`config.mk`:
```
export PLATFORM = asap7
export DESIGN_NAME = regfile_write_arbiter
export DESIGN_NICKNAME = d
export VERILOG_FILES = /design/src/rtl/rf_pkg.sv /design/src/rtl/rr_arbiter.sv /design/src/rtl/regfile_write_arbiter.sv
export SDC_FILE = /design/constraint.sdc
export NUM_CORES = 1
export LEC_CHECK = 0
export ABC_AREA = 1
export BUFFER_PORTS_ARGS = -buffer_cell BUFx2_ASAP7_75t_R
export CAP_MARGIN = 30
export CORE_ASPECT_RATIO = 0.6
export CORE_UTILIZATION = 40
export CORNER = TC
export DETAILED_ROUTE_END_ITERATION = 7
export PLACE_DENSITY = 0.75
export SLEW_MARGIN = 15
export SYNTH_ARGS = -nofsm -noshare
export SYNTH_HDL_FRONTEND = slang
export SYNTH_HIERARCHICAL = 1
export SYNTH_MINIMUM_KEEP_SIZE = 0
export SYNTH_SLANG_ARGS = --single-unit
```
`constraint.sdc`:
```
# times in ps, capacitances in fF
create_clock -name clk -period 310 [get_ports clk]
set_input_delay 31 -clock clk [delete_from_list [all_inputs] [get_ports clk]]
set_output_delay 31 -clock clk [all_outputs]
set_load 1 [all_outputs]
```
`src/rtl/rf_pkg.sv`:
```
// rf_pkg: shared register-file geometry and index-width helper.
// Rev 1.0
`default_nettype none

package rf_pkg;
  localparam int RF_ADDR_W   = 5;
  localparam int RF_DATA_W   = 64;
  localparam int RF_ZERO_REG = 31;
  localparam int RF_NUM_REGS = 32;

  // Index width that never collapses to zero bits for a single-entry range.
  function automatic int idx_width(input int n);
    return (n > 1) ? $clog2(n) : 1;
  endfunction
endpackage

`default_nettype wire

```
`src/rtl/rr_arbiter.sv`:
```
// rr_arbiter: combinational round-robin pick starting the scan at ptr.
// Rev 1.0
`default_nettype none

module rr_arbiter
  import rf_pkg::*;
#(
  parameter int N     = 2,
  localparam int IDX_W = idx_width(N)
) (
  input  logic [N-1:0]     req,
  input  logic [IDX_W-1:0] ptr,
  output logic [N-1:0]     gnt,
  output logic [IDX_W-1:0] gnt_idx,
  output logic             any
);

  logic [IDX_W:0]   w_sum;
  logic [IDX_W-1:0] w_idx;

  // Scan farthest-first so the request nearest to ptr overwrites the rest.
  always_comb begin
    gnt     = '0;
    gnt_idx = '0;
    any     = 1'b0;
    w_sum   = '0;
    w_idx   = '0;
    for (int k = N - 1; k >= 0; k--) begin
      w_sum = {1'b0, ptr} + (IDX_W + 1)'(k);
      if (w_sum >= (IDX_W + 1)'(N)) begin
        w_sum = w_sum - (IDX_W + 1)'(N);
      end
      w_idx = w_sum[IDX_W-1:0];
      if (req[w_idx]) begin
        gnt        = '0;
        gnt[w_idx] = 1'b1;
        gnt_idx    = w_idx;
        any        = 1'b1;
      end
    end
  end

endmodule

`default_nettype wire

```
`src/rtl/regfile_write_arbiter.sv`:
```
// regfile_write_arbiter: round-robin sharing of the register-file write port.
// Rev 1.0
`default_nettype none

module regfile_write_arbiter
  import rf_pkg::*;
#(
  parameter int N_REQ    = 2,
  parameter int DATA_W   = RF_DATA_W,
  parameter int ADDR_W   = RF_ADDR_W,
  parameter int ZERO_REG = RF_ZERO_REG,
  parameter int CNT_W    = 16,
  localparam int GID_W   = idx_width(N_REQ)
) (
  input  logic                    clk,
  input  logic                    rst,
  input  logic [N_REQ-1:0]        req_valid,
  output logic [N_REQ-1:0]        req_ready,
  input  logic [N_REQ*ADDR_W-1:0] req_addr,
  input  logic [N_REQ*DATA_W-1:0] req_data,
  output logic                    regWrite,
  output logic [ADDR_W-1:0]       writeReg,
  output logic [DATA_W-1:0]       writeData,
  output logic [GID_W-1:0]        grant_id,
  output logic [CNT_W-1:0]        conflict_cnt
);

  logic [GID_W-1:0]  r_rr_ptr;
  logic              r_reg_write;
  logic [ADDR_W-1:0] r_write_reg;
  logic [DATA_W-1:0] r_write_data;
  logic [GID_W-1:0]  r_grant_id;
  logic [CNT_W-1:0]  r_conflict_cnt;

  logic [N_REQ-1:0]  w_gnt;
  logic [GID_W-1:0]  w_gnt_idx;
  logic              w_any;
  logic              w_accept;
  logic              w_multi;
  logic [ADDR_W-1:0] w_addr;
  logic [DATA_W-1:0] w_data;

  rr_arbiter #(.N(N_REQ)) u_arb (
    .req     (req_valid),
    .ptr     (r_rr_ptr),
    .gnt     (w_gnt),
    .gnt_idx (w_gnt_idx),
    .any     (w_any)
  );

  assign req_ready = rst ? '0 : w_gnt;
  assign w_accept  = w_any & ~rst;
  // Clearing the lowest set bit leaves something only if two or more are set.
  assign w_multi   = |(req_valid & (req_valid - N_REQ'(1)));
  assign w_addr    = req_addr[w_gnt_idx*ADDR_W +: ADDR_W];
  assign w_data    = req_data[w_gnt_idx*DATA_W +: DATA_W];

  always_ff @(posedge clk) begin
    if (rst) begin
      r_rr_ptr       <= '0;
      r_reg_write    <= 1'b0;
      r_write_reg    <= '0;
      r_write_data   <= '0;
      r_grant_id     <= '0;
      r_conflict_cnt <= '0;
    end else begin
      if (w_accept) begin
        r_write_reg  <= w_addr;
        r_write_data <= w_data;
        r_grant_id   <= w_gnt_idx;
        r_reg_write  <= (w_addr != ADDR_W'(ZERO_REG));
        r_rr_ptr     <= (w_gnt_idx == GID_W'(N_REQ - 1)) ? '0 : w_gnt_idx + GID_W'(1);
      end else begin
        r_reg_write  <= 1'b0;
      end
      if (w_multi && (r_conflict_cnt != '1)) begin
        r_conflict_cnt <= r_conflict_cnt + CNT_W'(1);
      end
    end
  end

  assign regWrite     = r_reg_write;
  assign writeReg     = r_write_reg;
  assign writeData    = r_write_data;
  assign grant_id     = r_grant_id;
  assign conflict_cnt = r_conflict_cnt;

endmodule

`default_nettype wire

```
`asap7_excerpts/config.mk`:
```
# Some lines of asap7/config.mk
# The design's config.mk overrides what is set with ?=.
export DONT_USE_CELLS          = *x1p*_ASAP7* *xp*_ASAP7*
export DONT_USE_CELLS          += SDF* ICG*
export PLACE_DENSITY ?= 0.60
export MIN_ROUTING_LAYER       ?= M2
export MIN_CLK_ROUTING_LAYER   ?= M4
export MAX_ROUTING_LAYER       ?= M7
```
`asap7_excerpts/tech.lef`:
```
# Some lines of asap7/lef/asap7_tech_1x_201209.lef
LAYER M1
  TYPE ROUTING ;
  DIRECTION VERTICAL ;
  PITCH 0.036 ;
  WIDTH 0.018 ;
END M1
LAYER M2
  TYPE ROUTING ;
  DIRECTION HORIZONTAL ;
  WIDTH 0.018 ;
  PITCH 0.045 0.036 ;
END M2
LAYER M3
  TYPE ROUTING ;
  DIRECTION VERTICAL ;
  PITCH 0.036 ;
  WIDTH 0.018 ;
END M3
LAYER M4
  TYPE ROUTING ;
  DIRECTION HORIZONTAL ;
  PITCH 0.048 ;
  WIDTH 0.024 ;
END M4
LAYER M5
  TYPE ROUTING ;
  DIRECTION VERTICAL ;
  PITCH 0.048 ;
  WIDTH 0.024 ;
END M5
LAYER M6
  TYPE ROUTING ;
  DIRECTION HORIZONTAL ;
  PITCH 0.064 ;
  WIDTH 0.032 ;
END M6
LAYER M7
  TYPE ROUTING ;
  DIRECTION VERTICAL ;
  PITCH 0.064 ;
  WIDTH 0.032 ;
  TYPE ROUTING ;
  DIRECTION VERTICAL ;
END M7
# Some lines of asap7/lef/asap7sc7p5t_28_R_1x_220121a.lef
SITE asap7sc7p5t
  CLASS CORE ;
  SIZE 0.054 BY 0.270 ;
END asap7sc7p5t
```
`asap7_excerpts/setRC.tcl`:
```
# Some lines of asap7/setRC.tcl
# kohm/um and fF/um, for estimates until the routed wires are extracted.
set_layer_rc -layer M2 -resistance 4.62311E-02 -capacitance 1.84542E-01
set_layer_rc -layer M3 -resistance 3.63251E-02 -capacitance 1.53955E-01
set_layer_rc -layer M4 -resistance 2.03083E-02 -capacitance 1.89434E-01
set_layer_rc -layer M5 -resistance 1.93005E-02 -capacitance 1.71593E-01
set_layer_rc -layer M6 -resistance 1.18619E-02 -capacitance 1.76146E-01
set_layer_rc -layer M7 -resistance 1.25311E-02 -capacitance 1.47030E-01
set_wire_rc -signal -resistance 3.23151E-02 -capacitance 1.73323E-01
set_wire_rc -clock -resistance 5.13971E-02 -capacitance 1.44549E-01
```
`asap7_excerpts/cells.lib`:
```
/* Parts of the Liberty data used for synthesis and timing (excerpt, values as in the source).
   Cells: for some kinds of gate, the type with the most instances after synthesis (run 1). Some
   cells of the worst setup path after synthesis (run 1) are included. Delay tables are given for
   some arcs of that path, cut to the rows and columns near its slews and loads. The other tables
   are samples, cut to their first index points. All files have the units and conditions of the
   first. Everything else is left out. */
/* asap7/lib/NLDM/asap7sc7p5t_AO_RVT_TT_nldm_211120.lib.gz */
library (asap7sc7p5t_AO_RVT_TT_nldm_211120) {
  delay_model : table_lookup;
  capacitive_load_unit (1,ff);
  leakage_power_unit : "1pW";
  time_unit : "1ps";
  voltage_unit : "1V";
  input_threshold_pct_fall : 50;
  input_threshold_pct_rise : 50;
  nom_temperature : 25;
  nom_voltage : 0.7;
  output_threshold_pct_fall : 50;
  output_threshold_pct_rise : 50;
  slew_lower_threshold_pct_fall : 10;
  slew_lower_threshold_pct_rise : 10;
  slew_upper_threshold_pct_fall : 90;
  slew_upper_threshold_pct_rise : 90;
  operating_conditions (PVT_0P7V_25C) {
    process : 1;
    temperature : 25;
    voltage : 0.7;
  }
  lu_table_template (delay_template_7x7_x1) {
    variable_1 : input_net_transition;
    variable_2 : total_output_net_capacitance;
  }
  cell (AO22x1_ASAP7_75t_R) {
    area : 0.13122;
    leakage_power () {
      value : 109.675;
    }
    pin (Y) {
      direction : output;
      function : "(A1 * A2) + (B1 * B2)";
    }
    pin (A1) {
      direction : input;
      capacitance : 0.373286;
    }
    pin (A2) {
      direction : input;
      capacitance : 0.408576;
    }
    pin (B1) {
      direction : input;
      capacitance : 0.396932;
    }
    pin (B2) {
      direction : input;
      capacitance : 0.423442;
    }
  }
  cell (AOI21x1_ASAP7_75t_R) {
    area : 0.11664;
    pin (Y) {
      direction : output;
      function : "(!A1 * !B) + (!A2 * !B)";
      timing () {
        related_pin : "A1";
        timing_sense : negative_unate;
        timing_type : combinational;
        cell_rise (delay_template_7x7_x1) {
          index_1 ("20, 40");
          index_2 ("2.88, 5.76");
          values ( \
            "22.2574, 33.635", \
            "27.066, 38.7575" \
          );
        }
      }
    }
    pin (A1) {
      direction : input;
      capacitance : 1.11252;
    }
    pin (A2) {
      direction : input;
      capacitance : 0.963289;
    }
    pin (B) {
      direction : input;
      capacitance : 1.13437;
    }
  }
}
/* asap7/lib/NLDM/asap7sc7p5t_INVBUF_RVT_TT_nldm_220122.lib.gz */
library (asap7sc7p5t_INVBUF_RVT_TT_nldm_211120) {
  lu_table_template (delay_template_7x7_x1) {
    variable_1 : input_net_transition;
    variable_2 : total_output_net_capacitance;
  }
  cell (BUFx6f_ASAP7_75t_R) {
    area : 0.1458;
    pin (Y) {
      direction : output;
      function : "A";
      timing () {
        related_pin : "A";
        timing_sense : positive_unate;
        timing_type : combinational;
        cell_rise (delay_template_7x7_x1) {
          index_1 ("40, 80, 160");
          index_2 ("5.76, 11.52");
          values ( \
            "27.1907, 31.4782", \
            "34.1041, 38.4662", \
            "43.3018, 47.886" \
          );
        }
      }
    }
    pin (A) {
      direction : input;
      capacitance : 1.20287;
    }
  }
  cell (INVx1_ASAP7_75t_R) {
    area : 0.04374;
    leakage_power () {
      value : 51.1588;
    }
    pin (Y) {
      direction : output;
      function : "!A";
    }
    pin (A) {
      direction : input;
      capacitance : 0.619928;
    }
  }
}
/* asap7/lib/NLDM/asap7sc7p5t_OA_RVT_TT_nldm_211120.lib.gz */
library (asap7sc7p5t_OA_RVT_TT_nldm_211120) {
  lu_table_template (delay_template_7x7_x1) {
    variable_1 : input_net_transition;
    variable_2 : total_output_net_capacitance;
  }
  power_lut_template (power_template_7x7_x1) {
    variable_1 : input_transition_time;
    variable_2 : total_output_net_capacitance;
  }
  cell (OA21x2_ASAP7_75t_R) {
    area : 0.10206;
    leakage_power () {
      value : 177.822;
    }
    pin (Y) {
      direction : output;
      function : "(A1 * B) + (A2 * B)";
      internal_power () {
        related_pin : "B";
        when : "(!A1 * A2)";
        rise_power (power_template_7x7_x1) {
          index_1 ("5, 10, 20");
          index_2 ("1.44, 2.88");
          values ( \
            "0.171632, 0.179926", \
            "0.167973, 0.176017", \
            "0.163838, 0.167562" \
          );
        }
      }
    }
    pin (A1) {
      direction : input;
      capacitance : 0.554684;
    }
    pin (A2) {
      direction : input;
      capacitance : 0.584891;
    }
    pin (B) {
      direction : input;
      capacitance : 0.572654;
    }
  }
  cell (OAI21x1_ASAP7_75t_R) {
    area : 0.11664;
    pin (Y) {
      direction : output;
      function : "(!A1 * !A2) + (!B)";
      timing () {
        related_pin : "A2";
        timing_sense : negative_unate;
        timing_type : combinational;
        cell_fall (delay_template_7x7_x1) {
          index_1 ("10, 20, 40");
          index_2 ("0.72, 1.44, 2.88");
          values ( \
            "9.15038, 11.2579, 15.4091", \
            "11.1191, 13.4981, 17.8524", \
            "14.0621, 16.9359, 21.9755" \
          );
        }
      }
    }
    pin (A1) {
      direction : input;
      capacitance : 1.1124;
    }
    pin (A2) {
      direction : input;
      capacitance : 0.952497;
    }
    pin (B) {
      direction : input;
      capacitance : 1.25069;
    }
  }
}
/* asap7/lib/NLDM/asap7sc7p5t_SEQ_RVT_TT_nldm_220123.lib */
library (asap7sc7p5t_SEQ_RVT_TT_nldm_220123) {
  lu_table_template (delay_template_7x7) {
    variable_1 : input_net_transition;
    variable_2 : total_output_net_capacitance;
  }
  power_lut_template (passive_power_template_7x1) {
    variable_1 : input_transition_time;
  }
  cell (DFFHQNx1_ASAP7_75t_R) {
    area : 0.2916;
    leakage_power () {
      value : 229.737;
    }
    pin (QN) {
      direction : output;
      function : "IQN";
      timing () {
        related_pin : "CLK";
        timing_sense : non_unate;
        timing_type : rising_edge;
        cell_rise (delay_template_7x7) {
          index_1 ("5, 10");
          index_2 ("1.44, 2.88, 5.76");
          values ( \
            "51.7585, 59.6949, 73.0025", \
            "53.4897, 61.4278, 74.7336" \
          );
        }
      }
    }
    pin (CLK) {
      direction : input;
      capacitance : 0.474736;
      internal_power () {
        when : "(!D * !QN)";
        fall_power (passive_power_template_7x1) {
          index_1 ("5, 10");
          values ( \
            "0.573837, 0.570405" \
          );
        }
      }
    }
    pin (D) {
      direction : input;
      capacitance : 0.558822;
    }
    ff (IQN,IQNN) {
      clocked_on : "CLK";
      next_state : "!D";
    }
  }
}
/* asap7/lib/NLDM/asap7sc7p5t_SIMPLE_RVT_TT_nldm_211120.lib.gz */
library (asap7sc7p5t_SIMPLE_RVT_TT_nldm_211120) {
  lu_table_template (delay_template_7x7_x1) {
    variable_1 : input_net_transition;
    variable_2 : total_output_net_capacitance;
  }
  cell (AND3x1_ASAP7_75t_R) {
    area : 0.08748;
    leakage_power () {
      value : 100.76;
    }
    pin (Y) {
      direction : output;
      function : "(A * B * C)";
    }
    pin (A) {
      direction : input;
      capacitance : 0.589755;
    }
    pin (B) {
      direction : input;
      capacitance : 0.553015;
    }
    pin (C) {
      direction : input;
      capacitance : 0.55229;
    }
  }
  cell (NAND2x1_ASAP7_75t_R) {
    area : 0.08748;
    pin (Y) {
      direction : output;
      function : "(!A) + (!B)";
      timing () {
        related_pin : "A";
        timing_sense : negative_unate;
        timing_type : combinational;
        cell_rise (delay_template_7x7_x1) {
          index_1 ("10, 20, 40");
          index_2 ("0.72, 1.44, 2.88");
          values ( \
            "12.0925, 15.154, 20.9162", \
            "15.7507, 18.7545, 24.5881", \
            "21.3315, 25.3203, 32.1452" \
          );
        }
      }
    }
    pin (A) {
      direction : input;
      capacitance : 0.990183;
    }
    pin (B) {
      direction : input;
      capacitance : 0.990331;
    }
  }
  cell (NOR2x1_ASAP7_75t_R) {
    area : 0.08748;
    pin (Y) {
      direction : output;
      function : "(!A * !B)";
      timing () {
        related_pin : "A";
        timing_sense : negative_unate;
        timing_type : combinational;
        cell_fall (delay_template_7x7_x1) {
          index_1 ("20, 40, 80, 160");
          index_2 ("1.44, 2.88, 5.76");
          values ( \
            "16.4268, 21.2972, 30.6636", \
            "21.9899, 28.065, 37.7846", \
            "29.4085, 37.7984, 50.833", \
            "39.8485, 51.2644, 69.1063" \
          );
        }
      }
    }
    pin (A) {
      direction : input;
      capacitance : 1.00136;
    }
    pin (B) {
      direction : input;
      capacitance : 1.01718;
    }
  }
  cell (NOR2x2_ASAP7_75t_R) {
    area : 0.1458;
    pin (Y) {
      direction : output;
      function : "(!A * !B)";
      timing () {
        related_pin : "B";
        timing_sense : negative_unate;
        timing_type : combinational;
        cell_fall (delay_template_7x7_x1) {
          index_1 ("20, 40, 80");
          index_2 ("5.76, 11.52, 23.04");
          values ( \
            "20.0166, 29.4381, 48.2054", \
            "26.3428, 36.6075, 55.2911", \
            "35.2838, 48.8873, 69.9344" \
          );
        }
      }
    }
    pin (A) {
      direction : input;
      capacitance : 1.93079;
    }
    pin (B) {
      direction : input;
      capacitance : 2.05083;
    }
  }
}
```
**Yosys cells after proc, flatten, opt, wreduce, memory -nomap -nowiden**

Index checks and enable logic that the tools add are counted.

- Bitwise logic cells: 4
- Equal/unequal tests: 2
- $lt $le $gt $ge: 6
- Reduce and logical (&&, ||, !) cells: 5
- Add/sub/neg operators: 6
- Muxes and demuxes: 18
- Shift-type cells: 2
- Multipliers: 1

Operators by type and width:

| cell | count |
|---|---|
| 128-bit by 8-bit variable part select with 64-bit output | 1 |
| 16-bit by 1-bit adder with 16-bit output (second input constant) | 1 |
| 16-bit inequality test (second input constant) | 1 |
| 1-bit 2-to-1 mux | 13 |
| 10-bit by 5-bit variable part select with 5-bit output | 1 |
| 2-bit 2-to-1 mux | 3 |
| 5-bit inequality test (second input constant) | 1 |
| 1-bit by 2-bit less-than comparator with 1-bit output (second input constant) | 2 |
| 1-bit by 3-bit multiplier with 4-bit output (second input constant) | 1 |
| 2-bit OR reduction | 2 |
| 1-bit logical AND | 3 |
| 1-bit by 1-bit adder with 2-bit output (second input constant) | 1 |
| 2-bit AND | 1 |
| 1-bit demux with 1-bit select | 2 |
| 1-bit greater-or-equal comparator (second input constant) | 2 |
| 1-bit by 2-bit greater-or-equal comparator with 1-bit output (second input constant) | 1 |
| 2-bit greater-or-equal comparator (second input constant) | 1 |
| 1-bit NOT | 2 |
| 1-bit subtractor (second input constant) | 2 |
| 2-bit by 1-bit subtractor with 2-bit output (second input constant) | 1 |
| 1-bit adder (second input constant) | 1 |
| 1-bit AND | 1 |

- Word-level logic and storage cells: 50
- Flip-flop bits (word level): 88

**Logic depth before layout (Yosys ltp)**

Gate-level depths: netlist (run 1).

- Depth after elaboration: 10
- Gate-level depth with buffers: 9
- Gate-level depth less buffers: 8

**Modules after synthesis**

The synthesis (run 1) kept the hierarchy.

Modules (own cells, without submodules):

| module | cells an instance | times used | area an instance (µm²) | seq. area each (µm²) |
|---|---|---|---|---|
| regfile_write_arbiter | 564 | 1 | 67.797 | 25.661 |
| rr_arbiter | 7 | 1 | 0.627 | 0.000 |

**Worst setup path after synthesis (run 1)**

No wires, ideal clock.

- Kind: reg-to-reg
- Start: register r_conflict_cnt[4] (netlist: conflict_cnt[4])
- End: register r_conflict_cnt[14] (netlist: conflict_cnt[14])
- Cell stages (with the launch flop): 8
- Clock period less this slack: 261.7 ps
- Setup slack: 48.3 ps
- Setup time: 20.0 ps
- Data arrival time: 241.7 ps
- Buffers on the path: 1
- Cells stage by stage: DFFHQNx1 -> NOR2x1 -> NAND2x1 -> NOR2x2 -> AOI21x1 -> BUFx6f -> OAI21x1 -> NOR2x2

- Word-level cells in the longest chain between the ends: 2
- Elaborated cells on any way between the ends: 3
- Those cells by class: add/sub: 1; eq/ne: 1; reduce/logical: 1

Ends and longest elaborated chain:

| element | RTL line | RTL |
|---|---|---|
| start, declared | regfile_write_arbiter.sv:33 | `logic [CNT_W-1:0] r_conflict_cnt;` |
| start signal, assigned | regfile_write_arbiter.sv:77 | `r_conflict_cnt <= r_conflict_cnt + CNT_W'(1);` |
| parallel branches: the longest is 2 deep, another holds 16-bit by 1-bit adder with 16-bit output | -- |  |

Parallel ways; which one is timed is not known.
A chain may end at the register's enable or synchronous reset.

**Worst setup path after layout (run 1)**

- Start: register r_rr_ptr
- End: register r_write_data[23] (netlist: writeData[23])

- Word-level cells in the longest chain between the ends: 8
- Elaborated cells on any way between the ends: 17
- Those cells by class: add/sub: 3; order compare: 2; shift: 1; mux: 10; bitwise: 1

Ends and longest elaborated chain:

| element | RTL line | RTL |
|---|---|---|
| start, declared | regfile_write_arbiter.sv:28 | `logic [GID_W-1:0] r_rr_ptr;` |
| start signal, assigned | regfile_write_arbiter.sv:72 | `r_rr_ptr <= (w_gnt_idx == GID_W'(N_REQ - 1)) ? '0 : w_gnt_idx + GID_W'(1);` |
| 1-bit by 1-bit adder with 2-bit output | rr_arbiter.sv:29 | `w_sum = {1'b0, ptr} + (IDX_W + 1)'(k);` |
| 2-bit greater-or-equal comparator or 1-bit subtractor (tied branches) | rr_arbiter.sv:30, rr_arbiter.sv:31 |  |
| 1-bit 2-to-1 mux | rr_arbiter.sv:30 | `if (w_sum >= (IDX_W + 1)'(N)) begin` |
| 1-bit 2-to-1 mux (implied by the code) (2 in a row) | rr_arbiter.sv:34 | `if (req[w_idx]) begin` |
| 1-bit 2-to-1 mux | rr_arbiter.sv:34 |  |
| 1-bit 2-to-1 mux (*) | rr_arbiter.sv:34 |  |
| via w_gnt_idx | regfile_write_arbiter.sv:36 | `logic [GID_W-1:0] w_gnt_idx;` |
| 128-bit by 8-bit variable part select with 64-bit output (*) | regfile_write_arbiter.sv:56 | `assign w_data = req_data[w_gnt_idx*DATA_W +: DATA_W];` |
| end signal, assigned | regfile_write_arbiter.sv:69 | `r_write_data <= w_data;` |
| end, declared | regfile_write_arbiter.sv:31 | `logic [DATA_W-1:0] r_write_data;` |

Mark *: on every way through the listed nets, which the timed path passes. The rest lies on a longest branch. The select of a mux whose other input is x is not followed.

**The excerpt's cells in the synthesized netlist (run 1)**

Instances and area:

| cell | count | total area (µm²) |
|---|---|---|
| INVx1 | 106 | 4.636 |
| DFFHQNx1 | 88 | 25.661 |
| OA21x2 | 66 | 6.736 |
| AND3x1 | 66 | 5.774 |
| AO22x1 | 51 | 6.692 |
| NOR2x1 | 39 | 3.412 |
| AOI21x1 | 22 | 2.566 |
| NAND2x1 | 21 | 1.837 |
| OAI21x1 | 17 | 1.983 |
| NOR2x2 | 3 | 0.437 |
| BUFx6f | 1 | 0.146 |
| types not in the excerpt (12) | 91 | 8.544 |
| total | 571 | 68.424 |

**Cell delays on the worst setup path before layout (run 1)**

No wires, ideal clock.

- Kind: reg-to-reg
- Launch clock arrival: 0.0 ps

Arcs:

| cell | timing arc | edges | input slew (ps) | load (fF) | arc delay (ps) |
|---|---|---|---|---|---|
| DFFHQNx1 | CLK -> QN | rise -> rise | 0.0 | 4.66 | 66.2 |
| NOR2x1 | A -> Y | rise -> fall | 51.8 | 2.72 | 30.2 |
| NAND2x1 | A -> Y | fall -> rise | 32.4 | 2.05 | 25.6 |
| NOR2x2 | B -> Y | rise -> fall | 29.3 | 6.90 | 24.9 |
| AOI21x1 | A1 -> Y | fall -> rise | 32.3 | 5.21 | 34.6 |
| BUFx6f | A -> Y | rise -> rise | 53.9 | 10.35 | 33.0 |
| OAI21x1 | A2 -> Y | rise -> fall | 20.5 | 1.93 | 15.1 |
| NOR2x2 | A -> Y | fall -> rise | 25.8 | 0.56 | 12.1 |

- Data arrival time: 241.7 ps
- Required time: 290.0 ps
- Setup slack: 48.3 ps

==> results of run 1 <==
## cell families (layout without fill, tap and decap cells)
logic type / Yosys count / in the layout / share of synthesized area [%]
compound gates: 180 / 180 / 30.0
simple gates: 151 / 151 / 20.5
buf+inv: 150 / 469 / 11.5
flops: 88 / 88 / 37.5
xor+xnor: 2 / 2 / 0.469
## registers in the layout, indices dropped and copies added, names as in the netlist
signal        flops
conflict_cnt     16
writeData        64
grant_id          1
r_rr_ptr          1
writeReg          5
regWrite          1
## per-stage QoR
stage / hold WS, ps / area, um2
2_1_floorplan: 43.4 / 68.4
3_3_place_gp: 63.8 / 85.8
3_5_place_dp: 63.1 / 85.8
4_1_cts: 0.0861 / 91.7
5_1_grt: -0.589 / 94.9
6_report: 3.56 / 94.9
## routing by layer
layer / share of wire, % / track usage (%)
M7: 0 / 0
M6: 0 / 0
M5: 4.4 / 2.27
M4: 16 / 6.77
M3: 39 / 16.0
M2: 40 / 25.8
## cell type report
type | instances | area share (%)
Timing Repair Buffer | 344 | 26.8
Sequential cell | 88 | 27.0
Multi-Input combinational cell | 333 | 36.7
Inverter | 110 | 5.16
Clock buffer | 14 | 1.92
Clock inverter | 1 | 0.0768
Tap cell | 74 | 2.27
## power by group through the flow
stage | sequential (W) | combinational [W] | clock [W]
floorplan | 0.000380 | 0.000104 | 0
CTS | 0.000367 | 0.000179 | 0.000227
global placement | 0.000381 | 0.000166 | 0
global route | 0.000368 | 0.000199 | 0.000238
finish | 0.000367 | 0.000189 | 0.000225
detailed placement | 0.000381 | 0.000166 | 0
## what timing repair did
action                                 in CTS  in global routing
endpoints found under the hold margin      56                 41
gates resized for setup                     0                  0
setup buffers                               0                  0
hold buffers                               55                 44
## synthesized netlist by cell type
| library cell | n |
|---|---|
| NOR2x1 | 39 |
| NAND3x1 | 4 |
| AND2x2 | 13 |
| NOR2x2 | 3 |
| OA21x2 | 66 |
| AOI21x1 | 22 |
| NAND2x2 | 3 |
| BUFx2 | 37 |
| NAND2x1 | 21 |
| INVx1 | 106 |
| AOI22x1 | 1 |
| INVx2 | 3 |
| AND3x1 | 66 |
| AO32x1 | 14 |
| AO22x1 | 51 |
| OAI21x1 | 17 |
| BUFx3 | 2 |
| NOR3x1 | 2 |
| AO21x1 | 9 |
| XOR2x2 | 2 |
| INVx3 | 1 |
| DFFHQNx1 | 88 |
| BUFx6f | 1 |
## worst max-delay path: cells and delay by family, from the launching register on
kind            cells  cell delay (ps)
simple gates        1               13
buf+inv             5              107
compound gates      3               83
flops               1               52
## worst paths after layout
| check | slack, ps | startpoint | to |
|---|---|---|---|
| worst min register to register | 66 | writeReg[3]$_SDFFE_PP0P_ | writeReg[3]$_SDFFE_PP0P_ |
| worst max-delay path | 22 | r_rr_ptr$_SDFFE_PP0P_ | writeData[23]$_SDFFE_PP0P_ |
| worst max register to register | 22 | r_rr_ptr$_SDFFE_PP0P_ | writeData[23]$_SDFFE_PP0P_ |
| worst min-delay path | 4 | req_data[0] | writeData[0]$_SDFFE_PP0P_ |
==> reports/qor.txt, run 1 <==
Max stage delay on crit path - 52 ps
CTS max path bufs - 2
TritonRoute pass-1 iters - 3
Total Wirelength - 2.03 mm
Crit path DAT - 343 ps
CTS Buf Count - 9
Post-DRT Antenna Nets - 0
Post-route minimum period - 288 ps
WL M4 - 334 um
Placed insts - 850
Slew @ Worst Pin - 145 ps
DP HPWL - 1.45 mm
DRC viols - 0
Final worst setup slack - 21.7 ps
Crit-path cells - INVx1 > INVx1 > AOI21x1 > INVx2 > NOR2x1 > BUFx3 > AO22x1 > OA21x2 > BUFx2
Syn_area_per_cell - 0.120 um2
Final Non-Filler Cells - 964
Core area - 168 um2
P&R area growth vs syn - 38.8%
Highest clock rate - 3470 MHz
Fin. Hold Viols - 0
Die footprint - 229 um2
Port Buffers - 230
Initial drt markers - 155
CTS tree - done
RePlAce Congestion - 0.593
Largest net degree at the start of global routing - 79
Sequential Power Share - 47.0%
Peak VDD IR - 3.33 mV
Sw Ratio - 26.5%
Number of distinct library cells after synthesis - 23
Req. time, crit path - 365 ps
# setup viols final - 0
Tot Pwr - 0.000781 W
Slowest cell on crit path - DFFHQNx1
Outcome - finished clean
Most frequent cells in the layout - BUFx2 (331), INVx1 (105), DFFHQNx1 (88), AND3x1 (66), OA21x2 (66)
GRT Residual Overflow - 0
Site row count - 37
Vias/cell - 6.65
First-pass GRT wire length - 2.97 mm
Hold Path Class - input pin to flop
CP Launch Type - flop
Initial Utilization - 40.7%
Vias in the first global route - 5,654
Logic pwr share - 24.2%
Max Slew Vio Count - 0
FILL cells - 841
Commonest non-fill, non-tap cell in the layout - BUFx2
Critical path class - flop to flop
Crit-path max FO - 40
Relative slew slack - 54.8%
RSZ-0062 raised after global routing - no
Top cells by area, synth - DFFHQNx1 (38%), OA21x2 (9.8%), AO22x1 (9.8%), AND3x1 (8.4%), INVx1 (6.8%)
Synth area leader - DFFHQNx1
Yosys reg bits - 88
Switching Power - 0.000207 W
Final Util - 56.4%
P_int - 0.000574 W
Synthesized instance count - 571
Clock Latency Late Sink - 66 ps
LEAKAGE - 84.3 nW
Top Ports - 231
Max-cap viol count - 0
Width of the die - 18.9 um
Pwr dens - 8220 mW/mm2
# nets final - 1,028
Syn Nets - 713
# H-tree levels - 3
Multi-input logic area - 34.9 um2
Worst Reg2Reg Path Length in Cells - 9
Die height - 12.1 um
GRT Total Usage - 10.2%
Clock slew at reported path FFs - 27 ps
Warning count from the yosys run - 33
Clock Sinks - 88
CP most frequent cell - INVx1
M2 wire length - 817 um
Max Clock Skew - 3.73 ps
CTS Root Cell - BUFx4
Setup WS pre-CTS - 44.6 ps
Clock share of power - 28.8%
Share of cells above drive strength 1 - 50.7%
Seq. cell area - 25.7 um2
Seq/Total Area, Yosys - 37.5%
Routed len/inst - 2.10 um
Vias - 6,410
Synthesized area - 68.4 um2
Cell depth of the worst hold path - 3
Fin crit share - 93.0%
Ant. Diodes - 0
DR WL M3 - 785 um
Setup TNS - 0 ps
Yosys top cell area share - 37.5%
Crit end category - flop
Power figures use the tool's default switching activity.
==> run 2, diff against run 1 <==
Settings changed: SYNTH_HIERARCHICAL 1 to not set, SYNTH_MINIMUM_KEEP_SIZE 0 to not set.
==> reports/qor.txt, run 2 <==
Outcome - finished clean (unchanged)
Critical path class - flop to output pin (was flop to flop)
CTS max path bufs - 2 (unchanged)
P&R area growth vs syn - 42.3% (was 38.8%)
Vias in the first global route - 5,890 (was 5,654)
Fin. Hold Viols - 0 (unchanged)
Most frequent cells in the layout - BUFx2 (356), INVx1 (117), DFFHQNx1 (88), NOR2x1 (40) (was BUFx2 (331), INVx1 (105), DFFHQNx1 (88), AND3x1 (66), OA21x2 (66))
Warning count from the yosys run - 1 (was 33)
Count leader, synth - INVx1 (unchanged)
Syn_area_per_cell - 0.121 um2 (was 0.120 um2)
Post-DRT Antenna Nets - 0 (unchanged)
Post-synth top cells - INVx1 (117), DFFHQNx1 (88), NOR2x1 (39) (was INVx1 (106), DFFHQNx1 (88), AND3x1 (66), OA21x2 (66), AO22x1 (51))
Max Slew Vio Count - 0 (unchanged)
# setup viols final - 0 (unchanged)
Die footprint - 229 um2 (about the same)
Worst Reg2Reg Path Length in Cells - 6 (was 9)
R2R setup slack - 36 ps (was 22 ps)
Total Wirelength - 1.93 mm (was 2.03 mm)
Syn Nets - 707 (was 713)
Vias/cell - 6.36 (was 6.65)
Xor and xnor area share after synthesis - 0.960% (was 0.469%)
Largest family of logic cells by synthesized area - compound AO/OA/AOI/OAI gates (unchanged)
CP Launch Type - flop (unchanged)
Port Buffers - 230 (unchanged)
Cell depth of the worst hold path - 4 (was 3)
Largest net degree at the start of global routing - 41 (was 79)
Setup TNS - 0 ps (unchanged)
Routed len/inst - 1.94 um (was 2.10 um)
Post-route minimum period - 279 ps (was 288 ps)
Width of the die - 18.9 um (about the same)
GRT Residual Overflow - 0 (unchanged)
Pwr dens - 8210 mW/mm2 (was 8220 mW/mm2)
CTS Buf Count - 9 (unchanged)
Area fraction in and, or, nand and nor cells after synthesis - 19.6% (was 20.5%)
Initial drt markers - 105 (was 155)
Yosys reg bits - 88 (unchanged)
Initial Utilization - 40.6% (was 40.7%)
Commonest non-fill, non-tap cell in the layout - BUFx2 (unchanged)
Slew @ Worst Pin - 126 ps (was 145 ps)
P_int - 0.000567 W (was 0.000574 W)
Req. time, crit path - 279 ps (was 365 ps)
Clock share of power - 28.9% (was 28.8%)
Vias - 6,308 (was 6,410)
Clock Latency Late Sink - 67 ps (was 66 ps)
Die height - 12.1 um (about the same)
Share of cells above drive strength 1 - 50.8% (was 50.7%)
Max Clock Skew - 4.51 ps (was 3.73 ps)
Number of distinct library cells after synthesis - 31 (was 23)
Hold Slack - 3.40 ps (was 3.56 ps)
DRC viols - 0 (unchanged)
TritonRoute pass-1 iters - 2 (was 3)
FILL cells - 817 (was 841)
LEAKAGE - 84.4 nW (was 84.3 nW)
Top Ports - 231 (unchanged)
RSZ-0062 raised after global routing - no (unchanged)
# nets final - 1,055 (was 1,028)
Peak VDD IR - 2.87 mV (was 3.33 mV)
Relative slew slack - 60.8% (was 54.8%)
Compound-Gate Fraction of Synth Area - 29.7% (was 30.0%)
Top cells by area, synth - DFFHQNx1 (38%), INVx1 (7.5%), AO22x1 (6.9%), AOI21x1 (5.8%), OA21x2 (5.4%) (was DFFHQNx1 (38%), OA21x2 (9.8%), AO22x1 (9.8%), AND3x1 (8.4%), INVx1 (6.8%))
Sequential Power Share - 46.0% (was 47.0%)
Number of flip-flops in the largest register - 64 (unchanged)
Final worst setup slack - 31.1 ps (was 21.7 ps)
Switching Power - 0.000231 W (was 0.000207 W)
Core area - 168 um2 (unchanged)
Final Util - 57.8% (was 56.4%)
Clock slew at reported path FFs - 30 ps (was 27 ps)
CTS Root Cell - BUFx4 (unchanged)
CTS tree - done (unchanged)
Crit-path max FO - 9 (was 40)
Logic pwr share - 25.1% (was 24.2%)
# H-tree levels - 3 (unchanged)
Hold Path Class - input pin to flop (unchanged)
Site row count - 37 (unchanged)
Crit path DAT - 248 ps (was 343 ps)
Sw Ratio - 29.0% (was 26.5%)
First-pass GRT wire length - 2.97 mm (about the same)
Synthesized area - 68.4 um2 (about the same)
Clock Sinks - 88 (unchanged)
Crit end category - output pin (was flop)
DP HPWL - 1.37 mm (was 1.45 mm)
Synth area leader - DFFHQNx1 (unchanged)
Async SR Flop Fraction - 0% (unchanged)
GRT Total Usage - 10.2% (about the same)
Fin crit share - 90.0% (was 93.0%)
Max-cap viol count - 0 (unchanged)
Setup WS pre-CTS - 46.5 ps (was 44.6 ps)
Ant. Diodes - 0 (unchanged)
Seq/Total Area, Yosys - 37.5% (about the same)
Adder-Cell Fraction of Synth Area - 0% (unchanged)
RePlAce Congestion - 0.562 (was 0.593)
Yosys top cell area share - 37.5% (about the same)
Top_reg_cell synth - DFFHQNx1 (unchanged)
Synthesized instance count - 565 (was 571)
Highest clock rate - 3590 MHz (was 3470 MHz)
[run 2: changes by cell type after synthesis, moves of 2 or more]
cell	delta
AND3x1	-40
OA21x2	-30
AO21x1	+16
BUFx2	-16
AO22x1	-15
AOI21x1	+12
INVx1	+11
NAND2x1	+11
AND2x2	+10
BUFx3	+10
AOI22x1	+8
OAI22x1	+3
NOR3x1	+2
[run 2: kinds of logic (layout without fill, tap and decap cells)]
| family | after synthesis | count (layout) |
|---|---|---|
| AND/OR/NAND/NOR | 139 | 140 |
| AO/OA/AOI/OAI | 177 | 177 |
| XOR/XNOR | 4 | 4 |
| buffers and inverters | 157 | 509 |
| flip-flops | 88 | 88 |
[run 2: worst max-delay path, cell delays in order, from the launching register on]
cell	delay (ps)
DFFHQNx1	62
INVx1	16
NAND2x1	16
AND3x2	52
BUFx2	31
[run 2: final cells by class]
type,instances,area [um2],area share [%]
multi-input combinational,321,34.4,35.4
timing repair buffer,371,27.3,28.1
sequential,88,25.7,26.4
clock inverter,5,0.758,0.779
tap,74,2.16,2.22
inverter,122,5.50,5.65
clock buffer,11,1.43,1.47
[run 2: path summary, 6_finish.rpt]
kind | from | endpoint
setup / recovery | r_rr_ptr$_SDFFE_PP0P_ | req_ready[0]
hold / removal | req_data[60] | writeData[60]$_SDFFE_PP0P_
setup reg to reg | r_rr_ptr$_SDFFE_PP0P_ | writeData[43]$_SDFFE_PP0P_
hold reg to reg | writeReg[1]$_SDFFE_PP0P_ | writeReg[1]$_SDFFE_PP0P_
[run 2: timing repair]
| item | CTS | global route |
|---|---|---|
| gates resized for setup | 0 | 1 |
| gates cloned | 1 | 0 |
| hold endpoints to repair | 68 | 13 |
| setup endpoints to repair | 1 | 2 |
| pin swaps | 1 | 1 |
| hold buffers | 112 | 13 |
| setup buffers | 0 | 2 |
[run 2: power groups by stage]
stage               clock, W  combinational (W)  sequential (W)
floorplan                  0           0.000105        0.000381
global placement           0           0.000169        0.000381
detailed placement         0           0.000169        0.000381
CTS                 0.000234           0.000196        0.000367
global route        0.000244           0.000211        0.000368
finish              0.000231           0.000201        0.000367
[run 2: metrics by stage]
stage	cells	power (W)	instance area (um2)
floorplan	565	0.000486	68.4
global placement	848	0.000550	85.7
detailed placement	848	0.000550	85.7
CTS	977	0.000798	96.1
global route	992	0.000824	97.3
finish	992	0.000799	97.3
[run 2: per-layer routing]
layer,up-vias,wire [um],GRT usage [%]
M1,2531,-,-
M2,3135,772,25.0
M3,524,758,16.6
M4,116,304,5.76
M5,2,91,3.22
M6,0,0,0
M7,-,0,0
==> run 3, diff against run 2 <==
==> constraint.sdc (replaced) <==
# times in ps, capacitances in fF
create_clock -name clk -period 310 [get_ports clk]
set_input_delay 46.5 -clock clk [delete_from_list [all_inputs] [get_ports clk]]
set_output_delay 46.5 -clock clk [all_outputs]
set_load 1 [all_outputs]
==> reports/qor.txt, run 3 (synthesized netlist as in run 2, its figures left out) <==
Cell depth of the worst hold path - 3 (was 4)
Initial drt markers - 118 (was 105)
Relative slew slack - 66.5% (was 60.8%)
Clock Latency Late Sink - 67 ps (about the same)
GRT Residual Overflow - 0 (unchanged)
Min-delay src - req_data[44] (was req_data[60])
TritonRoute pass-1 iters - 4 (was 2)
Tot Pwr - 0.000806 W (was 0.000799 W)
R2R Path End - conflict_cnt[9]$_SDFFE_PP0P_ (was writeData[43]$_SDFFE_PP0P_)
CTS max path bufs - 2 (unchanged)
R2R setup slack - 43 ps (was 36 ps)
CTS tree - done (unchanged)
Vias in the first global route - 5,296 (was 5,890)
Req. time, crit path - 264 ps (was 279 ps)
# H-tree levels - 3 (unchanged)
First-pass GRT wire length - 2.72 mm (was 2.97 mm)
GRT Total Usage - 9.44% (was 10.2%)
Top Ports - 231 (unchanged)
# setup viols final - 0 (unchanged)
Vias/cell - 6.59 (was 6.36)
LEAKAGE - 77.8 nW (was 84.4 nW)
# nets final - 954 (was 1,055)
Total Wirelength - 1.81 mm (was 1.93 mm)
Crit path DAT - 246 ps (was 248 ps)
Clock slew at reported path FFs - 28 ps (was 30 ps)
Die height - 12.1 um (unchanged)
Port Buffers - 230 (unchanged)
Max stage delay on crit path - 61 ps (was 62 ps)
Die footprint - 229 um2 (unchanged)
Post-DRT Antenna Nets - 0 (unchanged)
Width of the die - 18.9 um (unchanged)
Seq. cell area - 25.7 um2 (unchanged)
Site row count - 37 (unchanged)
Placed insts - 853 (was 848)
Initial Utilization - 40.6% (unchanged)
Largest net degree at the start of global routing - 27 (was 41)
Max-cap viol count - 0 (unchanged)
Share of cells above drive strength 1 - 44.6% (was 50.8%)
Final Non-Filler Cells - 890 (was 992)
Post-route minimum period - 292 ps (was 279 ps)
DRC viols - 0 (unchanged)
Most frequent cells in the layout - BUFx2 (252), INVx1 (117), DFFHQNx1 (88), NOR2x1 (39) (was BUFx2 (356), INVx1 (117), DFFHQNx1 (88), NOR2x1 (40))
Ant. Diodes - 0 (unchanged)
Highest clock rate - 3420 MHz (was 3590 MHz)
Peak VDD IR - 2.71 mV (was 2.87 mV)
CTS Root Cell - BUFx4 (unchanged)
Hold Slack - 2.54 ps (was 3.40 ps)
Critical path class - flop to output pin (unchanged)
Worst Reg2Reg Path Length in Cells - 7 (was 6)
Max Clock Skew - 4.73 ps (was 4.51 ps)
Crit-path cells - INVx1 > NAND2x1 > AND3x1 > BUFx2 (was INVx1 > NAND2x1 > AND3x2 > BUFx2)
Vias - 5,867 (was 6,308)
Outcome - finished clean (unchanged)
End point of the worst hold path - writeData[44]$_SDFFE_PP0P_ (was writeData[60]$_SDFFE_PP0P_)
Fin crit share - 94.3% (was 90.0%)
Core area - 168 um2 (unchanged)
Multi-input logic area - 34.3 um2 (was 34.4 um2)
Post-CTS setup buffers - 0 (unchanged)
Number of flip-flops in the largest register - 64 (unchanged)
DP HPWL - 1.41 mm (was 1.37 mm)
CP Launch Type - flop (unchanged)
Reg2reg start - conflict_cnt[11]$_SDFFE_PP0P_ (was r_rr_ptr$_SDFFE_PP0P_)
Setup TNS - 0 ps (unchanged)
Fin. Hold Viols - 0 (unchanged)
RSZ-0062 raised after global routing - no (unchanged)
Crit-path max FO - 6 (was 9)
Pwr dens - 8950 mW/mm2 (was 8210 mW/mm2)
Slew @ Worst Pin - 107 ps (was 126 ps)
CTS Buf Count - 9 (unchanged)
Routed len/inst - 2.04 um (was 1.94 um)
Hold Path Class - input pin to flop (unchanged)
FILL cells - 916 (was 817)
P&R area growth vs syn - 31.8% (was 42.3%)
Crit end category - output pin (unchanged)
Max Slew Vio Count - 0 (unchanged)
Commonest non-fill, non-tap cell in the layout - BUFx2 (unchanged)
RePlAce Congestion - 0.561 (was 0.562)
Clock Sinks - 88 (unchanged)
Slowest cell on crit path - DFFHQNx1 (unchanged)
==> run 3: cell types whose count changed in the layout (fill, tap and decap cells not counted) <==
cell,before,now
BUFx2,356,252
BUFx24,1,2
CKINVDCx5p33,1,0
AND3x1,25,26
BUFx10,0,1
BUFx3,15,18
NOR2x1,40,39
INVx6,2,1
AND3x2,1,0
==> run 3: layer usage <==
layer	part of all wire (%)	vias to the layer above	routed length, um	global-route usage, %
M3	36	511	649	14.3
M1	-	2327	-	-
M6	0	0	0	0
M4	18	125	318	6.85
M7	0	-	0	0
M5	5.2	0	95	3.24
M2	41	2904	748	22.7
==> run 3: worst max path at each step <==
stage	from	endpoint
floorplan	conflict_cnt[0]$_SDFFE_PP0P_	conflict_cnt[10]$_SDFFE_PP0P_
global placement	rst	writeData[52]$_SDFFE_PP0P_
detailed placement	rst	writeData[8]$_SDFFE_PP0P_
CTS	r_rr_ptr$_SDFFE_PP0P_	req_ready[0]
global route	r_rr_ptr$_SDFFE_PP0P_	req_ready[0]
finish	r_rr_ptr$_SDFFE_PP0P_	req_ready[0]
==> run 3: area by class of cell <==
cell class / instances / share of cell area (%)
multi-input combinational: 320 / 38.1
sequential: 88 / 28.5
timing repair buffer: 271 / 22.3
inverter: 122 / 6.10
tap: 74 / 2.40
clock buffer: 12 / 2.22
clock inverter: 3 / 0.356
==> run 3: critical path: cells and delay by family, from the launching register on <==
family	cells	cell delay, ps
AND/OR/NAND/NOR	2	69
flip-flops	1	61
buffers and inverters	2	49
==> run 3: what timing repair did <==
item,4_1_cts,5_1_grt
resized for setup,0,0
hold buffers,18,4
hold endpoints to repair,12,4
==> run 3: through the flow <==
step           util (%)  cell area (um2)  setup slack, ps
3_5_place_dp       51.2             86.1             30.7
5_1_grt            53.5             90.1            0.274
2_1_floorplan         -             68.4             63.4
4_1_cts            53.3             89.8             11.6
6_report           53.5             90.1             17.8
3_3_place_gp       51.2             86.1             32.4
==> run 3: report_power, final <==
| group | switching [W] | leakage [nW] | internal (W) |
|---|---|---|---|
| registers | 0.00000734 | 19.8 | 0.000360 |
| logic | 0.0000841 | 54.8 | 0.0000913 |
| clock network | 0.000127 | 3.22 | 0.000136 |
